### config.mk
export PLATFORM = asap7
export DESIGN_NAME = sr_debounce_cmd
export DESIGN_NICKNAME = d
export VERILOG_FILES = /design/src/rtl/sr_debounce_cmd.sv
export SDC_FILE = /design/constraint.sdc
export NUM_CORES = 1
export LEC_CHECK = 0
export ABC_CLOCK_PERIOD_IN_PS = 615
export BUFFER_PORTS_ARGS = -buffer_cell BUFx2_ASAP7_75t_R
export CAP_MARGIN = 20
export CORE_UTILIZATION = 55
export CORNER = TC
export CTS_CLUSTER_DIAMETER = 30
export DETAILED_ROUTE_END_ITERATION = 12
export PLACE_DENSITY = 0.73
export SYNTH_ARGS = -nofsm -noshare
export SYNTH_HDL_FRONTEND = slang
export SYNTH_SLANG_ARGS = --single-unit
### constraint.sdc
# times in ps, capacitances in fF
create_clock -name i_Clk -period 615 [get_ports i_Clk]
set_input_delay 123 -clock i_Clk [delete_from_list [all_inputs] [get_ports i_Clk]]
set_output_delay 123 -clock i_Clk [all_outputs]
set_load 3 [all_outputs]
### src/rtl/sr_debounce_cmd.sv
// rtl/sr_debounce_cmd.sv - synchronise, debounce and edge-detect two buttons into S/R command pulses

// One button channel: two-flop synchroniser, consecutive-sample debounce
// counter and rising-edge detector on the debounced level.
module sr_debounce_chan #(
    parameter int DEBOUNCE_CYCLES = 4,
    parameter int CNT_W           = 16
) (
    input  logic i_Clk,
    input  logic i_Rst,
    input  logic i_Raw,
    output logic o_Lvl,
    output logic o_Rise
);

    // Last count value before the level is allowed to flip.
    localparam logic [CNT_W-1:0] CNT_LAST = CNT_W'(DEBOUNCE_CYCLES - 1);

    logic             sync1_q;
    logic             sync2_q;
    logic [CNT_W-1:0] cnt_q;
    logic [CNT_W-1:0] cnt_d;
    logic             lvl_q;
    logic             lvl_d;
    logic             lvl_prev_q;

    // Two-flop synchroniser; the raw button is asynchronous to i_Clk.
    always_ff @(posedge i_Clk) begin
        if (i_Rst) begin
            sync1_q <= 1'b0;
            sync2_q <= 1'b0;
        end else begin
            sync1_q <= i_Raw;
            sync2_q <= sync1_q;
        end
    end

    // Qualification: the synchronised sample must disagree with the level
    // for DEBOUNCE_CYCLES consecutive cycles; any agreeing sample restarts it.
    always_comb begin
        cnt_d = cnt_q;
        lvl_d = lvl_q;
        if (sync2_q == lvl_q) begin
            cnt_d = '0;
        end else if (cnt_q == CNT_LAST) begin
            lvl_d = sync2_q;
            cnt_d = '0;
        end else begin
            cnt_d = cnt_q + CNT_W'(1);
        end
    end

    // Counter, debounced level and its one-cycle delayed copy.
    always_ff @(posedge i_Clk) begin
        if (i_Rst) begin
            cnt_q      <= '0;
            lvl_q      <= 1'b0;
            lvl_prev_q <= 1'b0;
        end else begin
            cnt_q      <= cnt_d;
            lvl_q      <= lvl_d;
            lvl_prev_q <= lvl_q;
        end
    end

    // Only presses (0->1 of the debounced level) generate a command.
    assign o_Lvl  = lvl_q;
    assign o_Rise = lvl_q & ~lvl_prev_q;

endmodule

// Top: two independent channels feeding a registered command stage that
// never forwards S and R together and flags simultaneous presses instead.
module sr_debounce_cmd #(
    parameter int DEBOUNCE_CYCLES = 4,
    parameter int CNT_W           = 16
) (
    input  logic i_Clk,
    input  logic i_Rst,
    input  logic i_Set_Btn,
    input  logic i_Rst_Btn,
    output logic o_S,
    output logic o_R,
    output logic o_Set_Lvl,
    output logic o_Rst_Lvl,
    output logic o_Conflict
);

    logic rise_set;
    logic rise_rst;
    logic s_q;
    logic s_d;
    logic r_q;
    logic r_d;
    logic conflict_q;
    logic conflict_d;

    sr_debounce_chan #(
        .DEBOUNCE_CYCLES(DEBOUNCE_CYCLES),
        .CNT_W          (CNT_W)
    ) u_set_chan (
        .i_Clk (i_Clk),
        .i_Rst (i_Rst),
        .i_Raw (i_Set_Btn),
        .o_Lvl (o_Set_Lvl),
        .o_Rise(rise_set)
    );

    sr_debounce_chan #(
        .DEBOUNCE_CYCLES(DEBOUNCE_CYCLES),
        .CNT_W          (CNT_W)
    ) u_rst_chan (
        .i_Clk (i_Clk),
        .i_Rst (i_Rst),
        .i_Raw (i_Rst_Btn),
        .o_Lvl (o_Rst_Lvl),
        .o_Rise(rise_rst)
    );

    // Command decode: a lone rise becomes a command, a coincident pair
    // becomes a conflict so the flip-flop never sees S=R=1.
    always_comb begin
        s_d        = rise_set & ~rise_rst;
        r_d        = rise_rst & ~rise_set;
        conflict_d = rise_set & rise_rst;
    end

    // Registered command outputs.
    always_ff @(posedge i_Clk) begin
        if (i_Rst) begin
            s_q        <= 1'b0;
            r_q        <= 1'b0;
            conflict_q <= 1'b0;
        end else begin
            s_q        <= s_d;
            r_q        <= r_d;
            conflict_q <= conflict_d;
        end
    end

    assign o_S        = s_q;
    assign o_R        = r_q;
    assign o_Conflict = conflict_q;

endmodule
-- Word-level counts from Yosys, hierarchy flattened
Cells that the tools add are included.
- $add $sub $neg: 2
- $mul: 0
- div/mod/pow operators: 0
- order comparisons: 0
- eq/ne operators: 4
- shift-type cells: 0
- muxes and demuxes: 0
- bitwise logic cells: 11
- reductions and logical operators: 4
- operators with widths (kind ; count):
    $add 16x1->16 const B ; 2
    $eq 16x2->1 const B ; 2
    $not 1->1 ; 6
    $reduce_or 3->1 ; 2
    $and 1x1->1 ; 5
    $reduce_and 2->1 ; 2
    $eq 1x1->1 ; 2
- bits in registers: 43
- bits in latches: 0
- RAM bits: 0
- bits in read-only memories: 0
- input port bits: 4
- word-level logic and storage cells: 34
- memories kept: 0

-- Depth between registers and ports, before layout
- depth after elaboration: 4
- gate-level depth with buffers: 6
- mapped depth without buffers: 4

-- Cells and area by module
A second synthesis with hierarchy kept.
- cell total of the unflattened synthesis: 188
- area, all modules: 27.177 µm²
- by module, submodules not included (module ; times used ; cells each ; area each (µm²)):
    sr_debounce_chan ; 2 ; 88 ; 12.860
    sr_debounce_cmd ; 1 ; 12 ; 1.458

-- Worst setup path before layout
No wires, ideal clock.
- path type: register to register
- start: register u_rst_chan.cnt_q[0]
- end: register u_rst_chan.cnt_q[14]
- library setup time: 14.3 ps
- data arrival time: 246.0 ps
- data required time: 600.7 ps
- path slack: 354.7 ps
- cell stages (with the launch flop): 6
- clock period less this slack: 260.3 ps
- cell sequence: DFFHQNx1 OR5x1 BUFx3 OR4x1 XOR2x2 AND2x4
- word-level cells in the longest chain between the ends: 2
- elaborated cells between the ends (all ways): 3
- those cells by class: 1 x add/sub; 1 x eq/ne; 1 x reduce/logical
- ends and longest elaborated chain (element ; line ; source):
    start: declaration ; 21 ; logic [CNT_W-1:0] cnt_q;
    start signal: assignment ; 60 ; cnt_q <= cnt_d;
    branches (longest 2 deep; another with $add 16x1->16) ; n/a ;
Several ways; the timed one is not identified.
A chain may end at the register's enable or synchronous reset.

-- Worst setup path after layout
- start: register u_set_chan.cnt_q[4]
- end: register u_set_chan.cnt_q[14]
- word-level cells in the longest chain between the ends: 2
- elaborated cells between the ends (all ways): 3
- those cells by class: 1 x add/sub; 1 x eq/ne; 1 x reduce/logical
- ends and longest elaborated chain (element ; line):
    start: declaration ; 21
    start signal: assignment ; 60
    branches (longest 2 deep; another with $add 16x1->16) ; n/a
Several ways; the timed one is not identified.

==> flow_summary.toml <==
[route]
antenna_left = 0
wl_m3_um = 180
drtPass1Iterations = 3
drt_wl_total_um = 364
drt_iter0_markers = 50
post_drt_wl_per_cell_um = 1.55
drc = 0
vias = 1527
viasPerCell = 6.50
m4_length_um = 20
wl_m2_um = 155

[logic_synthesis]
synthAdderAreaFrac_pct = 0
synth_nets = 181
synthFlopType = "DFFHQNx1"
ys_warn_count = 1
synthArstFlopShare_pct = 0
syn_avg_cell_area_um2 = 0.150
yosys.area_share.simple_pct = 35.4
synth_xor_area_share_pct = 6.02
synth_cell_types = 29
syn-cell-area_um2 = 26.6
seq_area_frac_synth_pct = 47.1
synthCells = 177
ys_ff_latch = 43
synth_compound_area_share_pct = 7.34
synth_comb_area_leader = "simple AND/OR/NAND/NOR gates"

[cts]
clock_latency_ps = 53
htreeDepth = 2
cts_resized = 0
cts_setup_buffers = 0
cts_made_buffers = 5
cts-root-buf = "BUFx2"
cts_tree = "done"
cts.path.max_buffers = 2
holdBufCountCts = 0
clock_sinks = 43
clkTransAtPathRegs_ps = 34

[sta]
tns_ps = 0
relSlewSlack_pct = 40.7
worst_hold_slack_ps = 49.7
fin_skew_ps = 4.72
rsz0062_at_grt = "no"
worst_pin_slew_ps = 190
hold_viol_final = 0
min_period_ps = 327
final_max_slew_viol_count = 0
fin_crit_sh_pct = 53.1
max_freq_mhz = 3060
setup_violations = 0
worst_slack_ps = 288

[worst_setup_path]
crit_required_ps = 666
cp_max_fo = 16
cp_slowest_cell = "OA211x2"
timing_worst_setup_path_type = "reg -> reg"
slowest_delay_ps = 83
crit_path_end_kind = "flop"
crit_arrival_ps = 378
crit_chain = "AND4x1 -> AND5x2 -> AOI211x1 -> OA211x2"
start_kind = "flop"

[grt]
grtUsageTotal_pct = 6.23
grt_pass1_wl_um = 641
grtUsagem4_pct = 2.31
m2_usage_pct = 14.3
grt_max_degree = 17
use_m3_pct = 11.7
grt-busiest-layer = "M2"
first_global_vias = 1489
grt-ovfl-total = 0

[placement]
port_buffers = 8
place_inst = 229
place_congestion = 0.515
preCtsSetupSlack_ps = 286
post-dp-hpwl_um = 267

[layout]
drive_gt1_share_pct = 27.0
area_growth_pct = 6.52
post-route-util_pct = 60.8
layout_commonest_cell = "DFFHQNx1"
nets = 190
n_antenna_cell = 0
fin_cells = 235
final_cell_mix = "43 x DFFHQNx1, 18 x AND3x1, 14 x BUFx2, 13 x NAND2x1, 11 x OR3x1"

[floorplanning]
ios = 9
dieArea_um2 = 80.2
coreArea_um2 = 46.7
start_util_pct = 57.1
num_rows = 25
die_w_um = 8.96
die_height_um = 8.96

[power_and_ir_drop]
p_leak_nw = 25.4
vdd_ir_drop_max_mv = 0.931
p_per_area_nw_per_um2 = 4200

[hold_path]
hp-class = "reg -> reg"

[outcome]
status = "complete, no violations"

[job]
maxCapViolations = 0
cells by family (layout without fill, tap and decap cells):
group	Yosys count	count (layout)
compound gates	16	16
xor+xnor	10	10
simple gates	94	94
buf+inv	14	22
flops	43	43
final timing paths:
check                           start              endpoint  slack (ps)  cells past startpoint
setup / recovery  u_set_chan.cnt_q[4]  u_set_chan.cnt_q[14]         288                      4
hold / removal     u_set_chan.sync1_q    u_set_chan.sync2_q          50                      1
setup reg to reg  u_set_chan.cnt_q[4]  u_set_chan.cnt_q[14]         288                      4
hold reg to reg    u_set_chan.sync1_q    u_set_chan.sync2_q          50                      1
per-stage QoR:
step | instance area, um^2 | total power, mW
6_report | 28.4 | 0.119
5_1_grt | 28.4 | 0.122
4_1_cts | 28.4 | 0.120
3_5_place_dp | 27.9 | 0.0890
3_3_place_gp | 27.9 | 0.0889
2_1_floorplan | 26.6 | 0.0889
cells in the mapped netlist (2+ instances only):
cell,count,area share (%)
AND2x2,7,2.3
AND2x4,5,2.7
AND3x1,18,5.9
AND3x2,5,1.9
AND4x1,6,2.3
AND5x1,2,0.88
AO21x1,3,0.99
AOI211x1,3,2.0
BUFx6f,4,2.2
DFFHQNx1,43,47
INVx1,8,1.3
NAND2x1,13,4.3
NAND3x1,2,1.2
NOR2x1,6,2.0
OAI21x1,9,3.9
OR2x2,3,0.99
OR3x1,11,3.6
OR4x1,9,3.5
OR4x2,2,0.88
XNOR2x2,3,1.8
XOR2x2,7,4.2
layer usage:
metal / up-vias / part of all wire, %
M1: 637 / -
M2: 831 / 43
M3: 50 / 49
M4: 9 / 5.5
M5: 0 / 1.9
M6: 0 / 0
M7: - / 0
layout make-up:
class                           count  area [um^2]
Fill cell                         239         18.3
Multi-Input combinational cell    120         13.0
Sequential cell                    43         12.5
Tap cell                           50         1.46
Timing Repair Buffer                8        0.583
Clock buffer                        6        0.437
Inverter                            8        0.350
sequential cells by signal (all words and copies together) (netlist names):
register and cells:
u_rst_chan.sync1_q 1, u_set_chan.lvl_prev_q 1, o_S 1, u_rst_chan.o_Lvl 1, u_rst_chan.lvl_prev_q 1, u_set_chan.cnt_q 16, u_rst_chan.cnt_q 16, u_set_chan.o_Lvl 1
o_R 1, u_rst_chan.sync2_q 1, u_set_chan.sync1_q 1, u_set_chan.sync2_q 1, o_Conflict 1
worst max-delay path, delay by kind of cell, from the launching register on:
family           cells  cell delay, ps
flip-flops           1              76
AND/OR/NAND/NOR      2              86
AO/OA/AOI/OAI        2             159
report_power, final:
| part | switching (mW) | leakage [nW] | internal (mW) |
|---|---|---|---|
| logic | 0.00129 | 15.6 | 0.000996 |
| clock network | 0.0240 | 0.409 | 0.00997 |
| registers | 0.000500 | 9.43 | 0.0824 |
| total | 0.0258 | 25.4 | 0.0934 |
Note: power is estimated with default switching activity, not from simulation.
